### src/rtl/mux_pkg.sv
// Shared types and default sizing for the scan controller, the ternary mux and their benches.
package mux_pkg;

  localparam int DEF_WIDTH_IN  = 2;
  localparam int DEF_WIDTH_OP  = 4;
  localparam int DEF_WIDTH_BUS = 3;
  localparam int DEF_DWELL_W   = 4;

  typedef enum logic [1:0] {
    IDLE   = 2'd0,
    SETTLE = 2'd1,
    OUTPUT = 2'd2
  } state_e;

endpackage

### src/rtl/mux_scan_ctrl_if.sv
// Downstream valid/ready channel carrying one captured mux option and its select index.
interface mux_scan_ctrl_if
  import mux_pkg::*;
#(
  parameter int WIDTH_IN  = DEF_WIDTH_IN,
  parameter int WIDTH_BUS = DEF_WIDTH_BUS
);
  logic [WIDTH_BUS-1:0] out_data;
  logic [WIDTH_IN-1:0]  out_idx;
  logic                 out_valid;
  logic                 out_ready;

  modport master (output out_data, output out_idx, output out_valid, input  out_ready);
  modport slave  (input  out_data, input  out_idx, input  out_valid, output out_ready);
endinterface

### src/rtl/mux_dwell_cnt.sv
// Loadable down-counter timing the settle interval at each select value.
module mux_dwell_cnt
  import mux_pkg::*;
#(
  parameter int DWELL_W = DEF_DWELL_W
) (
  input  logic               clk,
  input  logic               rst_n,
  input  logic               load,
  input  logic [DWELL_W-1:0] load_val,
  input  logic               en,
  output logic               zero
);

  logic [DWELL_W-1:0] cnt_q, cnt_d;

  // Load wins over decrement; the controller never asks for both.
  always_comb begin
    cnt_d = cnt_q;
    if (load)                      cnt_d = load_val;
    else if (en && cnt_q != '0)    cnt_d = cnt_q - 1'b1;
  end

  always_ff @(posedge clk) begin
    if (!rst_n) cnt_q <= '0;
    else        cnt_q <= cnt_d;
  end

  assign zero = (cnt_q == '0);

endmodule

### src/rtl/mux_scan_ctrl.sv
// Walks the mux select through every option, settles for a latched dwell at each,
// then offers the captured value downstream with its index.
module mux_scan_ctrl
  import mux_pkg::*;
#(
  parameter int WIDTH_IN  = DEF_WIDTH_IN,
  parameter int WIDTH_OP  = DEF_WIDTH_OP,
  parameter int WIDTH_BUS = DEF_WIDTH_BUS,
  parameter int DWELL_W   = DEF_DWELL_W
) (
  input  logic                 clk,
  input  logic                 rst_n,
  input  logic                 start,
  input  logic [DWELL_W-1:0]   dwell,
  output logic [WIDTH_IN-1:0]  sel,
  input  logic [WIDTH_BUS-1:0] mux_data,
  mux_scan_ctrl_if.master      out_if,
  output logic                 busy,
  output logic                 done
);

  localparam logic [WIDTH_IN-1:0] LAST_SEL = WIDTH_IN'(WIDTH_OP - 1);

  state_e               state_q, state_d;
  logic [WIDTH_IN-1:0]  sel_q, sel_d;
  logic [WIDTH_BUS-1:0] out_data_q, out_data_d;
  logic [WIDTH_IN-1:0]  out_idx_q, out_idx_d;
  logic                 out_valid_q, out_valid_d;
  logic                 busy_q, busy_d;
  logic                 done_q, done_d;
  logic [DWELL_W-1:0]   dwell_q, dwell_d;

  logic                 cnt_load, cnt_en, cnt_zero;
  logic [DWELL_W-1:0]   cnt_load_val;

  mux_dwell_cnt #(.DWELL_W(DWELL_W)) u_cnt (
    .clk      (clk),
    .rst_n    (rst_n),
    .load     (cnt_load),
    .load_val (cnt_load_val),
    .en       (cnt_en),
    .zero     (cnt_zero)
  );

  always_comb begin
    state_d      = state_q;
    sel_d        = sel_q;
    out_data_d   = out_data_q;
    out_idx_d    = out_idx_q;
    out_valid_d  = out_valid_q;
    busy_d       = busy_q;
    done_d       = 1'b0;
    dwell_d      = dwell_q;
    cnt_load     = 1'b0;
    cnt_load_val = dwell_q;
    cnt_en       = 1'b0;
    unique case (state_q)
      IDLE: begin
        sel_d = '0;
        if (start) begin
          state_d      = SETTLE;
          busy_d       = 1'b1;
          dwell_d      = dwell;
          cnt_load     = 1'b1;
          cnt_load_val = dwell;
        end
      end
      SETTLE: begin
        if (cnt_zero) begin
          out_data_d  = mux_data;
          out_idx_d   = sel_q;
          out_valid_d = 1'b1;
          state_d     = OUTPUT;
        end else begin
          cnt_en = 1'b1;
        end
      end
      OUTPUT: begin
        // Select and captured data stay frozen until the consumer takes them.
        if (out_if.out_ready) begin
          out_valid_d = 1'b0;
          if (sel_q == LAST_SEL) begin
            state_d = IDLE;
            sel_d   = '0;
            busy_d  = 1'b0;
            done_d  = 1'b1;
          end else begin
            sel_d    = sel_q + 1'b1;
            cnt_load = 1'b1;
            state_d  = SETTLE;
          end
        end
      end
      default: begin
        state_d = IDLE;
        sel_d   = '0;
        busy_d  = 1'b0;
      end
    endcase
  end

  always_ff @(posedge clk) begin
    if (!rst_n) begin
      state_q     <= IDLE;
      sel_q       <= '0;
      out_data_q  <= '0;
      out_idx_q   <= '0;
      out_valid_q <= 1'b0;
      busy_q      <= 1'b0;
      done_q      <= 1'b0;
      dwell_q     <= '0;
    end else begin
      state_q     <= state_d;
      sel_q       <= sel_d;
      out_data_q  <= out_data_d;
      out_idx_q   <= out_idx_d;
      out_valid_q <= out_valid_d;
      busy_q      <= busy_d;
      done_q      <= done_d;
      dwell_q     <= dwell_d;
    end
  end

  assign sel              = sel_q;
  assign busy             = busy_q;
  assign done             = done_q;
  assign out_if.out_data  = out_data_q;
  assign out_if.out_idx   = out_idx_q;
  assign out_if.out_valid = out_valid_q;

endmodule

### src/flat_wrapper.sv
// flat-port wrapper written by rule: the top's interface ports become plain ports
module mux_scan_ctrl_flat import mux_pkg::*;
#(
  parameter int WIDTH_IN  = DEF_WIDTH_IN,
  parameter int WIDTH_OP  = DEF_WIDTH_OP,
  parameter int WIDTH_BUS = DEF_WIDTH_BUS,
  parameter int DWELL_W   = DEF_DWELL_W
)
  (clk, rst_n, start, dwell, sel, mux_data, busy, done, out_if_out_data, out_if_out_idx, out_if_out_valid, out_if_out_ready);
  mux_scan_ctrl_if #(.WIDTH_IN(WIDTH_IN), .WIDTH_BUS(WIDTH_BUS)) out_if_i ();
  input  logic clk;
  input  logic rst_n;
  input  logic start;
  input  logic [DWELL_W-1:0] dwell;
  output logic [WIDTH_IN-1:0] sel;
  input  logic [WIDTH_BUS-1:0] mux_data;
  output logic busy;
  output logic done;
  output wire logic [$bits(out_if_i.out_data)-1:0] out_if_out_data;
  output wire logic [$bits(out_if_i.out_idx)-1:0] out_if_out_idx;
  output wire logic [$bits(out_if_i.out_valid)-1:0] out_if_out_valid;
  input wire logic [$bits(out_if_i.out_ready)-1:0] out_if_out_ready;
  assign out_if_out_data = out_if_i.out_data;
  assign out_if_out_idx = out_if_i.out_idx;
  assign out_if_out_valid = out_if_i.out_valid;
  assign out_if_i.out_ready = out_if_out_ready;
  mux_scan_ctrl #(.WIDTH_IN(WIDTH_IN), .WIDTH_OP(WIDTH_OP), .WIDTH_BUS(WIDTH_BUS), .DWELL_W(DWELL_W)) u_core (.clk(clk), .rst_n(rst_n), .start(start), .dwell(dwell), .sel(sel), .mux_data(mux_data), .out_if(out_if_i), .busy(busy), .done(done));
endmodule
### config.mk
export PLATFORM = ihp-sg13g2
export DESIGN_NAME = mux_scan_ctrl_flat
export DESIGN_NICKNAME = d
export VERILOG_FILES = /design/src/rtl/mux_pkg.sv /design/src/rtl/mux_scan_ctrl_if.sv /design/src/rtl/mux_dwell_cnt.sv /design/src/rtl/mux_scan_ctrl.sv /design/src/flat_wrapper.sv
export SDC_FILE = /design/constraint.sdc
export NUM_CORES = 1
export LEC_CHECK = 0
export ABC_AREA = 1
export BUFFER_PORTS_ARGS = -buffer_cell sg13g2_buf_4
export CAP_MARGIN = 0
export CORE_MARGIN = 25
export CORE_UTILIZATION = 45
export CTS_CLUSTER_DIAMETER = 60
export CTS_CLUSTER_SIZE = 7
export DETAILED_ROUTE_END_ITERATION = 8
export GPL_ROUTABILITY_DRIVEN = 0
export GPL_TIMING_DRIVEN = 0
export MAX_ROUTING_LAYER = Metal4
export PLACE_DENSITY = 0.72
export SYNTH_ARGS = -nofsm -noshare
export SYNTH_HDL_FRONTEND = slang
export SYNTH_SLANG_ARGS = --single-unit
### constraint.sdc
create_clock -name clk -period 1.1 [get_ports clk]
set_input_delay 0.275 -clock clk [delete_from_list [all_inputs] [get_ports clk]]
set_output_delay 0.275 -clock clk [all_outputs]
set_load 0.05 [all_outputs]
# Word level (Yosys, flattened, before mapping)
# Cells that the tools add are included.
dict set report word_totals {
  reg_bits 20
  latch_bits 0
  ramBits 0
  mem_bits_ro 0
  mem_count 0
}
dict set report classes {
  addsub 2
  mul 0
  div 0
  n_lt_le_gt_ge 0
  n_eq_ne 7
  shifts 0
  n_mux 26
  n_bitwise 1
  reduce_logical 12
}
# operator n
set op_table {}
lappend op_table {{4-bit two-way mux} 4}
lappend op_table {{1-bit two-way mux} 12}
lappend op_table {{2-bit two-way mux} 5}
lappend op_table {{3-bit AND reduction} 3}
lappend op_table {{2-bit one-hot mux with 3 select lines} 1}
lappend op_table {{2-bit == test (second input constant)} 2}
lappend op_table {{4-bit zero test} 1}
lappend op_table {{2-bit by 1-bit inequality test with 1-bit output (second input constant)} 2}
lappend op_table {{2-bit inequality test (second input constant)} 2}
lappend op_table {{1-bit one-hot mux with 2 select lines} 2}
lappend op_table {{2-bit one-hot mux with 2 select lines} 1}
lappend op_table {{2-bit AND reduction} 2}
lappend op_table {{4-bit AND reduction} 1}
lappend op_table {{2-bit nonzero test} 2}
lappend op_table {{4-bit nonzero test} 1}
lappend op_table {{4-bit by 1-bit subtractor with 4-bit output (second input constant)} 1}
lappend op_table {{1-bit one-hot mux with 3 select lines} 1}
lappend op_table {{2-bit by 1-bit adder with 2-bit output (second input constant)} 1}
lappend op_table {{2-bit by 1-bit == test with 1-bit output (second input constant)} 1}
lappend op_table {{2-bit zero test} 1}
lappend op_table {{1-bit logical AND} 1}
lappend op_table {{1-bit inverter} 1}

# Longest topological paths before layout
# Gate-level depths: netlist (run 1).
dict set report depth {
  ltp_word 6
  mapped_depth 9
  ltp_nobuf 9
}

# By module
# Synthesis (run 1) repeated with hierarchy kept, for this count alone.
dict set report unflattened {
  hier_cells 124
  area_unflattened_um2 1819.8
}
# mod n_inst cells_each area_each_um2
set by_module_without_submodules {}
lappend by_module_without_submodules {mux_scan_ctrl 1 89 1360.8}
lappend by_module_without_submodules {mux_dwell_cnt 1 35 459.0}

# Least setup slack after synthesis (run 1)
# OpenSTA, ideal clock, no wires.
dict set report synth_path {
  path_type {register to register}
  start {register u_core.sel_q[0] (netlist: u_core.sel[0])}
  end {register u_core.u_cnt.cnt_q[1]}
  arrival_ns 0.848
  t_required_ns 0.980
  slack_ns 0.132
  path_stages_with_launch 8
  n_path_buf 0
  cell_sequence {dfrbpq_1 nand2_1 nand2_1 nor2b_1 nor2b_2 nand2_2 nor2b_1 nor2_1}
}
dict set report synth_via {
  elab_chain_cells 5
  word_cells_on_any_way 6
}
# item line_no
set synth_lines {}
lappend synth_lines {{start, declared} mux_scan_ctrl.sv:25} ;# logic [WIDTH_IN-1:0] sel_q, sel_d;
lappend synth_lines {{start signal, assigned} mux_scan_ctrl.sv:114} ;# sel_q <= sel_d;
lappend synth_lines {{2-bit == test (*)} mux_scan_ctrl.sv:82} ;# if (sel_q == LAST_SEL) begin
lappend synth_lines {{1-bit two-way mux (*)} mux_scan_ctrl.sv:82}
lappend synth_lines {{1-bit two-way mux (*)} mux_scan_ctrl.sv:80} ;# if (out_if.out_ready) begin
lappend synth_lines {{1-bit one-hot mux with 2 select lines (*)} mux_scan_ctrl.sv:57} ;# unique case (state_q)
lappend synth_lines {{4-bit two-way mux / 2-bit nonzero test (equally long branches)} n/a}
lappend synth_lines {{end signal, assigned} mux_dwell_cnt.sv:26} ;# else cnt_q <= cnt_d;
lappend synth_lines {{end, declared} mux_dwell_cnt.sv:15} ;# logic [DWELL_W-1:0] cnt_q, cnt_d;
# Mark *: on every way between the ends. The rest lies on a longest branch, timed or not.
# A chain may end at the register's enable or synchronous reset.

# Worst setup path after layout (run 1)
dict set report layout_path {
  start {register u_core.state_q[1]}
  end {register u_core.u_cnt.cnt_q[1]}
}
dict set report layout_via {
  elab_chain_cells 4
  word_cells_on_any_way 9
}
# item line_no
set layout_lines {}
lappend layout_lines {{start, declared} mux_scan_ctrl.sv:24} ;# state_e state_q, state_d;
lappend layout_lines {{start signal, assigned} mux_scan_ctrl.sv:113} ;# state_q <= state_d;
lappend layout_lines {{2-bit by 1-bit == test with 1-bit output} mux_scan_ctrl.sv:57}
lappend layout_lines {{1-bit two-way mux} mux_scan_ctrl.sv:57}
lappend layout_lines {{1-bit logical AND} mux_dwell_cnt.sv:21} ;# else if (en && cnt_q != '0) cnt_d = cnt_q - 1'b1;
lappend layout_lines {{2-bit nonzero test (no line)} n/a}
# Several ways; a longest one is shown, not always the timed one.

==> run_results.csv, run 1 <==
group,metric,value,unit
power,pwr-share-seq,58.0,%
worst_setup_path,cpLargestDelayFamily,"simple AND/OR/NAND/NOR gates",
worst_setup_path,cp.buffers_inverters,1,
worst_setup_path,worstPathRequired,1.17,ns
sta,hold_viol,0,
global_routing,grt_pass1_vias,928,
global_routing,antenna_found_initial,0,
power,p_sw_share,27.3,%
worst_setup_path,worst-path-max-fanout,8,
worst_setup_path,critical-path-slowest-cell,"dfrbpq_1",
placed_design,hpwl,2.58,mm
die,die-area,13000,µm²
power,p_leak,103,nW
detailed_routing,viasPerCell,5.09,
global_routing,grt_usage,5.52,%
synthesis,yosysUniqueCellTypes,19,
cts,holdBufCountCts,0,
detailed_routing,drc,0,
sta,relSlewSlack,92.8,%
die,taps,0,
power,internal_power,0.00150,W
sta,fin_crit_sh,91.1,%
detailed_routing,wl_per_cell,19.1,µm
global_routing,grt_max_degree,9,
final_layout,final_cells,177,
worst_setup_path,path_cells,"nor2_2, nand2_2, buf_2, nor2b_2, nand2_2, nor2b_1, nor2_1",
cts,cts_tree,"done",
detailed_routing,dr.pass1.iters,4,
worst_setup_path,cp-start-kind,"flop",
cts,htree_levels,2,
die,pin_count,21,
die,die_w,114,µm
sta,drv_fanout,0,
sta,fin_worst_skew,0.00651,ns
worst_setup_path,crit_type,"flop to flop",
die,die_h,114,µm
cts,cts_made_buffers,5,
sta,worstMarginPinSlew,0.181,ns
synthesis,syn_inst,122,
hold_path,min_path_type,"input port to flop",
cts,cts-root-buf,"buf_2",
detailed_routing,route.metal4.wl,82,µm
final_layout,regArea,980,µm²
synthesis,ys_seq_elements,20,
power,p_per_area,864,nW/µm²
placed_design,dp.cells,164,
die,num_rows,16,
detailed_routing,highest_layer,"Metal4",
final_layout,layout_commonest_cell,"nand2_1",
final_layout,drive_gt1_share,19.2,%
power,clkPwrFrac,11.9,%
power,power.net_switching,0.000563,W
cts,cts_num_sinks,20,
synthesis,ys_warn_count,1,
worst_setup_path,end_kind,"flop",
detailed_routing,wl,3.39,mm
detailed_routing,vias,901,
global_routing,grt-ovfl-total,0,
sta,fmax,0.998,GHz
synthesis,synth.avg_cell_area,15.1,µm²
power,combPwrFrac,30.0,%
final_layout,multi_input_area,764,µm²
final_layout,synthToLayoutAreaGrowth,29.9,%
final_layout,nets,190,
die,start_util,48.0,%
cts,cts_max_path_buffers,2,
sta,drv_slew,0,
sta,setup_violations,0,
sta,min_period,1.00,ns
cts,clkTransAtPathRegs,0.06,ns
flow_run,drv_cap,0,
global_routing,grt_pass1_wl,5.52,mm
synthesis,yosysSeqAreaShare,53.3,%
worst_setup_path,worst_ep_arrival_time,1.07,ns
worst_setup_path,cp_common_cell,"nand2_2",
final_layout,fillers,207,
worst_setup_path,crit_path_max_incr_delay,0.23,ns
die,core_region_area,3830,µm²
placed_design,port_buffers,19,
detailed_routing,dr.first_iter.drc_count,51,
sta,whs,0.270,ns
detailed_routing,dr_wl_metal3,1.44,mm
outcome,status,"completed",
detailed_routing,postRouteAntennaNets,0,
final_layout,diodes,0,
detailed_routing,metal2_length,1.86,mm
cts,insertion_delay,0.19,ns
power,vdd_drop_max,6.18,mV
final_layout,final_cell_mix,"nand2_1 (28), buf_4 (20), dfrbpq_1 (20), tiehi (20), a21oi_1 (14)",
synthesis,synth_area,1840,µm²
[kinds of logic (layout without fill, tap and decap cells)]
kind of cell	Yosys count	count (layout)	share of synthesized area (%)
XOR/XNOR	3	3	2.37
other	1	20	0.394
buffers and inverters	14	50	4.83
AO/OA/AOI/OAI	20	20	9.86
AND/OR/NAND/NOR	64	64	29.3
flip-flops	20	20	53.3
[sequential cells by signal (all words and copies together) (netlist names)]
name                     flops
u_core.dwell_q               4
u_core.state_q               2
u_core.done                  1
u_core.out_if.out_idx        2
u_core.out_if.out_data       3
u_core.u_cnt.cnt_q           4
u_core.busy                  1
u_core.sel                   2
u_core.out_if.out_valid      1
[final timing paths]
check                            from                        to  slack (ns)  depth (start not counted)
max                 u_core.state_q[1]     u_core.u_cnt.cnt_q[1]         0.1                          7
min                             rst_n     u_core.u_cnt.cnt_q[3]        0.27                          3
max reg2reg         u_core.state_q[1]     u_core.u_cnt.cnt_q[1]         0.1                          7
min reg2reg  u_core.out_if.out_idx[1]  u_core.out_if.out_idx[1]        0.30                          2
[cells in the mapped netlist]
master / number / area [µm²]
buf_4: 1 / 14.5
a21oi_1: 14 / 127
tiehi: 1 / 7.26
xor2_1: 1 / 14.5
buf_1: 2 / 14.5
inv_1: 11 / 59.9
nor2_1: 5 / 36.3
o21ai_1: 6 / 54.4
xnor2_1: 2 / 29.0
nand4_1: 1 / 10.9
nand2_1: 28 / 203
nand3_1: 10 / 90.7
nand2b_1: 2 / 18.1
nand2_2: 2 / 21.8
nor2b_2: 2 / 25.4
nor2_2: 3 / 32.7
nor2b_1: 7 / 63.5
nor3_1: 4 / 36.3
dfrbpq_1: 20 / 980
[area by class of cell]
class,instances,area share (%)
Sequential cell,20,41.0
Multi-Input combinational cell,87,32.0
Timing Repair Buffer,31,15.3
Tie cell,20,6.07
Inverter,11,2.51
Clock buffer,5,1.90
Buffer,3,1.21
[metrics by stage]
stage | power, W | TNS (ns) | cell area (µm²) | worst slack, ns | util [%]
finish | 0.00206 | 0 | 2390 | 0.0981 | 62.4
global route | 0.00218 | -0.0254 | 2390 | -0.00928 | 62.4
CTS | 0.00205 | 0 | 2340 | 0.0104 | 60.9
detailed placement | 0.00180 | -0.108 | 2280 | -0.0487 | 59.6
global placement | 0.00178 | 0 | 2250 | 0.101 | 58.8
floorplan | 0.00163 | 0 | 1980 | 0.132 | -
[tightest hold or removal path, delay by kind of cell]
| family | cells | cell delay (ns) |
|---|---|---|
| AND/OR/NAND/NOR | 2 | 0.08 |
| buffers and inverters | 1 | 0.08 |
[metal layers]
| metal | vias up | global-route usage [%] |
|---|---|---|
| Metal4 | 0 | 0 |
| Metal1 | 499 | - |
| Metal2 | 385 | 10.3 |
| Metal5 | - | - |
| Metal3 | 17 | 6.11 |
[power by group through the flow]
stage          Clock [W]  Combinational, W  Sequential, W
2_1_floorplan          0          0.000339        0.00129
3_3_place_gp           0          0.000569        0.00121
3_5_place_dp           0          0.000586        0.00122
4_1_cts         0.000252          0.000594        0.00120
5_1_grt         0.000284          0.000693        0.00121
6_report        0.000246          0.000620        0.00120
[timing repair]
action / CTS / global route
endpoints found under the setup margin: 3 / 7
pin swaps: 0 / 2
resized for setup: 0 / 2
setup buffers: 1 / 7
No activity file was read; power rests on OpenSTA's default activity.
==> run 2, diff against run 1 <==
- CORE_AREA: default -> 25 25 88 91
- CORE_MARGIN: 25 -> default
- CORE_UTILIZATION: 45 -> default
- DIE_AREA: default -> 0 0 113 116
- PLACE_DENSITY: 0.72 -> 0.75
==> run_results.csv, run 2 (synthesized netlist as in run 1, its figures left out) <==
group,metric,value,unit
die,taps,0,
final_layout,synthToLayoutAreaGrowth,29.2,%
sta,worstMarginPinSlew,0.193,ns
placed_design,port_buffers,19,
placed_design,placed_area,2280,µm²
hold_path,hold_start,"rst_n",
hold_path,min_to,"u_core.u_cnt.cnt_q[3]",
power,vdd_drop_max,7.80,mV
cts,holdBufCountCts,0,
sta,drv_fanout,0,
die,die_h,116,µm
cts,clkTransAtPathRegs,0.06,ns
worst_setup_path,worstPathRequired,1.18,ns
global_routing,antenna_found_initial,0,
placed_design,hpwl,2.66,mm
worst_setup_path,critical-path-slowest-cell,"dfrbpq_2",
worst_setup_path,r2r_end,"u_core.out_if.out_idx[0]",
sta,hold_viol,0,
final_layout,final_cell_mix,"nand2_1 (28), buf_4 (20), tiehi (20)",
cts,htree_levels,2,
die,core_region_area,4010,µm²
placed_design,dpl_worst_slack,-0.0927,ns
detailed_routing,postRouteAntennaNets,0,
global_routing,grt_max_degree,9,
detailed_routing,drc,0,
sta,fmax,0.991,GHz
detailed_routing,dr.pass1.iters,4,
global_routing,grt-ovfl-total,0,
global_routing,grt_pass1_vias,885,
worst_setup_path,crit_type,"flop to flop",
sta,min_period,1.01,ns
cts,insertion_delay,0.20,ns
sta,rsz0062_at_grt,"yes",
final_layout,diodes,0,
detailed_routing,wl_per_cell,19.0,µm
die,num_rows,17,
worst_setup_path,crit_path_max_incr_delay,0.21,ns
worst_setup_path,cp-start-kind,"flop",
die,start_util,45.9,%
worst_setup_path,rrSetupSlack,0.09,ns
sta,finalSetupTns,0,ns
worst_setup_path,reg2regPathDepth,6,
detailed_routing,wl,3.33,mm
flow_run,drv_cap,0,
power,p_per_area,866,nW/µm²
worst_setup_path,end_kind,"flop",
final_layout,nets,188,
detailed_routing,viasPerCell,5.14,
worst_setup_path,reg2reg_from,"u_core.state_q[0]",
detailed_routing,dr.first_iter.drc_count,91,
cts,cts-root-buf,"buf_2",
global_routing,grt_pass1_wl,5.38,mm
cts,cts_tree,"done",
die,die-area,13100,µm²
detailed_routing,vias,900,
hold_path,whs_path_depth,3,
power,totalPowerFinal,0.00206,W
final_layout,fillers,226,
final_layout,layout_commonest_cell,"nand2_1",
sta,fin_worst_skew,0.00875,ns
worst_setup_path,worst_ep_arrival_time,1.09,ns
cts,cts_max_path_buffers,2,
sta,whs,0.264,ns
worst_setup_path,worst-path-max-fanout,8,
sta,fin_crit_sh,91.7,%
final_layout,fin_area,2380,µm²
global_routing,grt_usage,5.24,%
cts,cts_made_buffers,5,
worst_setup_path,path_cells,"nor2b_2, nand4_1, buf_4, buf_2, o21ai_1, a21oi_1",
sta,setup_violations,0,
outcome,status,"completed",
sta,drv_slew,0,
power,p_leak,112,nW
hold_path,min_path_type,"input port to flop",
die,pin_count,21,
final_layout,drive_gt1_share,20.0,%
cts,cts_num_sinks,20,
sta,relSlewSlack,92.3,%
sta,setup_slack,0.0909,ns
die,die_w,113,µm
-- run 2: power breakdown --
group,switching (W),internal [W],total (W)
Clock,0.000152,0.0000905,0.000242
Combinational,0.000357,0.000258,0.000614
Sequential,0.0000489,0.00115,0.00120
Total,0.000557,0.00150,0.00206
-- run 2: worst max-delay path, delay by kind of cell, from the launching register on --
| family | cells | cell delay [ns] |
|---|---|---|
| AOI/OAI and AO/OA | 2 | 0.17 |
| and+or+nand+nor | 2 | 0.29 |
| buffers and inverters | 2 | 0.23 |
| DFF | 1 | 0.21 |
-- run 2: area by class of cell --
| type | instances | area (µm²) | share of cell area (%) |
|---|---|---|---|
| plain buffers | 3 | 29.0 | 1.22 |
| repair buffers | 29 | 352 | 14.8 |
| tie cells | 20 | 145 | 6.11 |
| multi-input cells | 87 | 764 | 32.1 |
| clock buffers | 5 | 45.4 | 1.91 |
| flip-flops and latches | 20 | 982 | 41.3 |
| inverters | 11 | 59.9 | 2.52 |
-- run 2: how the worst max path moves through the flow --
stage	startpoint	to	slack, ns	cells past startpoint
final	u_core.state_q[0]	u_core.out_if.out_idx[0]	0.09	6
after floorplan	u_core.sel[0]	u_core.u_cnt.cnt_q[1]	0.13	7
after detailed placement	rst_n	u_core.sel[0]	-0.09	6
after global placement	rst_n	u_core.done	0.11	4
after CTS	u_core.state_q[0]	u_core.out_if.out_idx[0]	0.009	6
after global routing	u_core.u_cnt.cnt_q[0]	u_core.out_if.out_idx[0]	-0.02	6
-- run 2: per-stage QoR --
step,util (%),cells
after global routing,59.3,175
after global placement,56.2,160
after detailed placement,56.9,164
after CTS,58.2,170
final,59.3,175
after floorplan,-,141
-- run 2: layer usage --
layer / wire (µm) / global-route usage (%) / vias to the layer above
Metal5: 0 / - / -
Metal4: 38 / 0 / 0
Metal3: 1430 / 5.71 / 16
Metal2: 1860 / 9.88 / 390
Metal1: - / - / 494
-- run 2: what timing repair did --
item | 4_1_cts | 5_1_grt
endpoints found under the setup margin | 4 | 6
setup buffers | 1 | 5
gates cloned | 0 | 0
gates resized for setup | 0 | 3
pin swaps | 0 | 2
==> run 3, diff against run 2 <==
- ABC_AREA: 1 -> default
- PLACE_DENSITY: 0.75 -> 0.76
==> run_results.csv, run 3 <==
group,metric,value,unit
global_routing,grt_pass1_wl,5.26,mm
synthesis,synth_top_area_share,51.5,%
synthesis,synth_compound_area_share,7.43,%
hold_path,min_path_type,"input port to flop",
final_layout,layout_commonest_cell,"tiehi",
worst_setup_path,crit_type,"flop to flop",
placed_design,hpwl,2.59,mm
power,power.net_switching,0.000364,W
final_layout,nets,169,
worst_setup_path,worstPathRequired,1.19,ns
detailed_routing,dr.first_iter.drc_count,51,
detailed_routing,dr_wl_metal3,1.34,mm
synthesis,ys_warn_count,1,
sta,setup_slack,0.0735,ns
outcome,status,"completed",
sta,relSlewSlack,92.5,%
die,pin_count,21,
sta,whs,0.255,ns
synthesis,synth.area.top_cells,"dfrbpq_1 (51%), mux2_1 (13%), and2_1 (8.1%)",
placed_design,port_buffers,19,
final_layout,fin_area,2460,µm²
synthesis,syn_inst,104,
sta,min_period,1.03,ns
sta,rsz0062_at_grt,"no",
cts,insertion_delay,0.20,ns
worst_setup_path,cp-start-kind,"flop",
power,combPwrFrac,23.8,%
power,p_sw_share,20.9,%
final_layout,diodes,0,
die,num_rows,17,
cts,cts_max_path_buffers,2,
die,die_w,113,µm
synthesis,synth_comb_area_leader,"simple AND/OR/NAND/NOR gates",
cts,cts-root-buf,"buf_2",
power,p_per_area,709,nW/µm²
sta,drv_slew,0,
synthesis,synth_area,1900,µm²
global_routing,grt-ovfl-total,0,
power,totalPowerFinal,0.00175,W
cts,cts_tree,"done",
sta,drv_fanout,0,
synthesis,yosysUniqueCellTypes,21,
sta,fmax,0.974,GHz
worst_setup_path,end_kind,"flop",
detailed_routing,dr.pass1.iters,4,
flow_run,drv_cap,0,
detailed_routing,viasPerCell,5.06,
die,die_h,116,µm
detailed_routing,wl_per_cell,21.0,µm
synthesis,synth.avg_cell_area,18.3,µm²
global_routing,antenna_found_initial,0,
synthesis,synthSimpleGateAreaFrac,23.0,%
detailed_routing,wl,3.27,mm
power,clkPwrFrac,13.7,%
detailed_routing,route.metal4.wl,44,µm
sta,hold_viol,0,
power,vdd_drop_max,5.66,mV
die,taps,0,
die,die-area,13100,µm²
synthesis,synthMostInstantiatedCell,"dfrbpq_1",
detailed_routing,postRouteAntennaNets,0,
cts,cts_num_sinks,20,
sta,fin_worst_skew,0.00370,ns
synthesis,synth_flop_cell,"dfrbpq_1",
placed_design,dpl_worst_slack,-0.0899,ns
synthesis,synthTopCellsByCount,"dfrbpq_1 (20), and2_1 (17), mux2_1 (14)",
worst_setup_path,worst_ep_arrival_time,1.11,ns
cts,cts_made_buffers,5,
final_layout,synthToLayoutAreaGrowth,29.5,%
final_layout,drive_gt1_share,23.7,%
synthesis,ys_seq_elements,20,
placed_design,placed_area,2350,µm²
cts,clkTransAtPathRegs,0.06,ns
die,start_util,47.5,%
final_layout,final_cell_mix,"tiehi (20), buf_4 (19), dfrbpq_1 (18)",
sta,setup_violations,0,
synthesis,muxShareOfSynthArea,13.3,%
sta,worstMarginPinSlew,0.188,ns
power,pwr-share-seq,62.6,%
synthesis,synth_xor_area_share,0,%
detailed_routing,metal2_length,1.88,mm
detailed_routing,drc,0,
synthesis,yosysTopAreaCell,"dfrbpq_1",
synthesis,yosysSeqAreaShare,51.5,%
power,p_leak,114,nW
die,core_region_area,4010,µm²
placed_design,dp.cells,146,
cts,holdBufCountCts,0,
cts,htree_levels,2,
detailed_routing,vias,790,
global_routing,grt_usage,5.23,%
power,internal_power,0.00138,W
worst_setup_path,worst-path-max-fanout,8,
final_layout,fillers,204,
sta,fin_crit_sh,93.3,%
final_layout,final_cells,156,
global_routing,grt_max_degree,9,
global_routing,grt_pass1_vias,824,
==> run 3: changes by cell type in the layout (fill, tap and decap cells not counted), sizes merged, moves of 5 or more <==
| cell | previous run | this run |
|---|---|---|
| a21oi | 14 | 6 |
| inv | 11 | 4 |
| nor2b | 9 | 4 |
| and2 | 0 | 17 |
| mux2 | 0 | 14 |
| nand3 | 10 | 0 |
| nand2 | 30 | 3 |
| nand2b | 2 | 9 |
==> run 3: metrics by stage <==
step / TNS, ns / util (%)
after floorplan: 0 / -
after detailed placement: -0.712 / 58.5
after global placement: 0 / 57.8
after CTS: 0 / 60.6
after global routing: 0 / 61.4
final: 0 / 61.4
==> run 3: metal layers <==
| layer | share of wire [%] | track usage (%) |
|---|---|---|
| Metal5 | 0 | - |
| Metal4 | 1.3 | 0 |
| Metal3 | 41 | 5.54 |
| Metal2 | 58 | 10.1 |
==> run 3: final cells by class <==
type / count / area [µm²] / share of cell area, %
buffer: 3 / 38.1 / 1.55
clock buffer: 5 / 45.4 / 1.84
inverter: 4 / 21.8 / 0.884
multi-input combinational: 75 / 833 / 33.8
sequential: 20 / 983 / 39.9
tie: 20 / 145 / 5.89
timing repair buffer: 29 / 397 / 16.1
==> run 3: worst paths after layout <==
| kind | start | end | slack, ns | cells after the start |
|---|---|---|---|---|
| worst max-delay path | u_core.state_q[1] | u_core.u_cnt.cnt_q[1] | 0.07 | 7 |
| worst min-delay path | rst_n | u_core.dwell_q[1] | 0.26 | 2 |
| worst max register to register | u_core.state_q[1] | u_core.u_cnt.cnt_q[1] | 0.07 | 7 |
| worst min register to register | u_core.out_if.out_valid | u_core.out_if.out_valid | 0.33 | 2 |
==> run 3: cells by family after synthesis <==
kind of cell           count (synthesis)
muxes                                 14
DFF                                   20
buffers and inverters                  8
AOI/OAI and AO/OA                     15
and+or+nand+nor                       46
other                                  1
==> run 3: critical path, cell delays in order (launching register included) <==
cell	delay, ns
dfrbpq_2	0.20
buf_8	0.08
buf_8	0.08
nand2b_1	0.13
nor4_1	0.15
nand2b_1	0.11
mux2_1	0.09
and2_1	0.08
==> run 3: power by group through the flow <==
| stage | clock network (W) | registers, W | logic, W |
|---|---|---|---|
| 3_5_place_dp | 0 | 0.00111 | 0.000378 |
| 3_3_place_gp | 0 | 0.00110 | 0.000364 |
| 2_1_floorplan | 0 | 0.00114 | 0.000239 |
| 6_report | 0.000239 | 0.00109 | 0.000415 |
| 5_1_grt | 0.000283 | 0.00110 | 0.000449 |
| 4_1_cts | 0.000247 | 0.00109 | 0.000401 |
==> run 3: timing repair <==
item,in CTS,in global routing
setup buffers,4,2
setup endpoints to repair,9,4
pin swaps,3,3
gates resized for setup,4,4
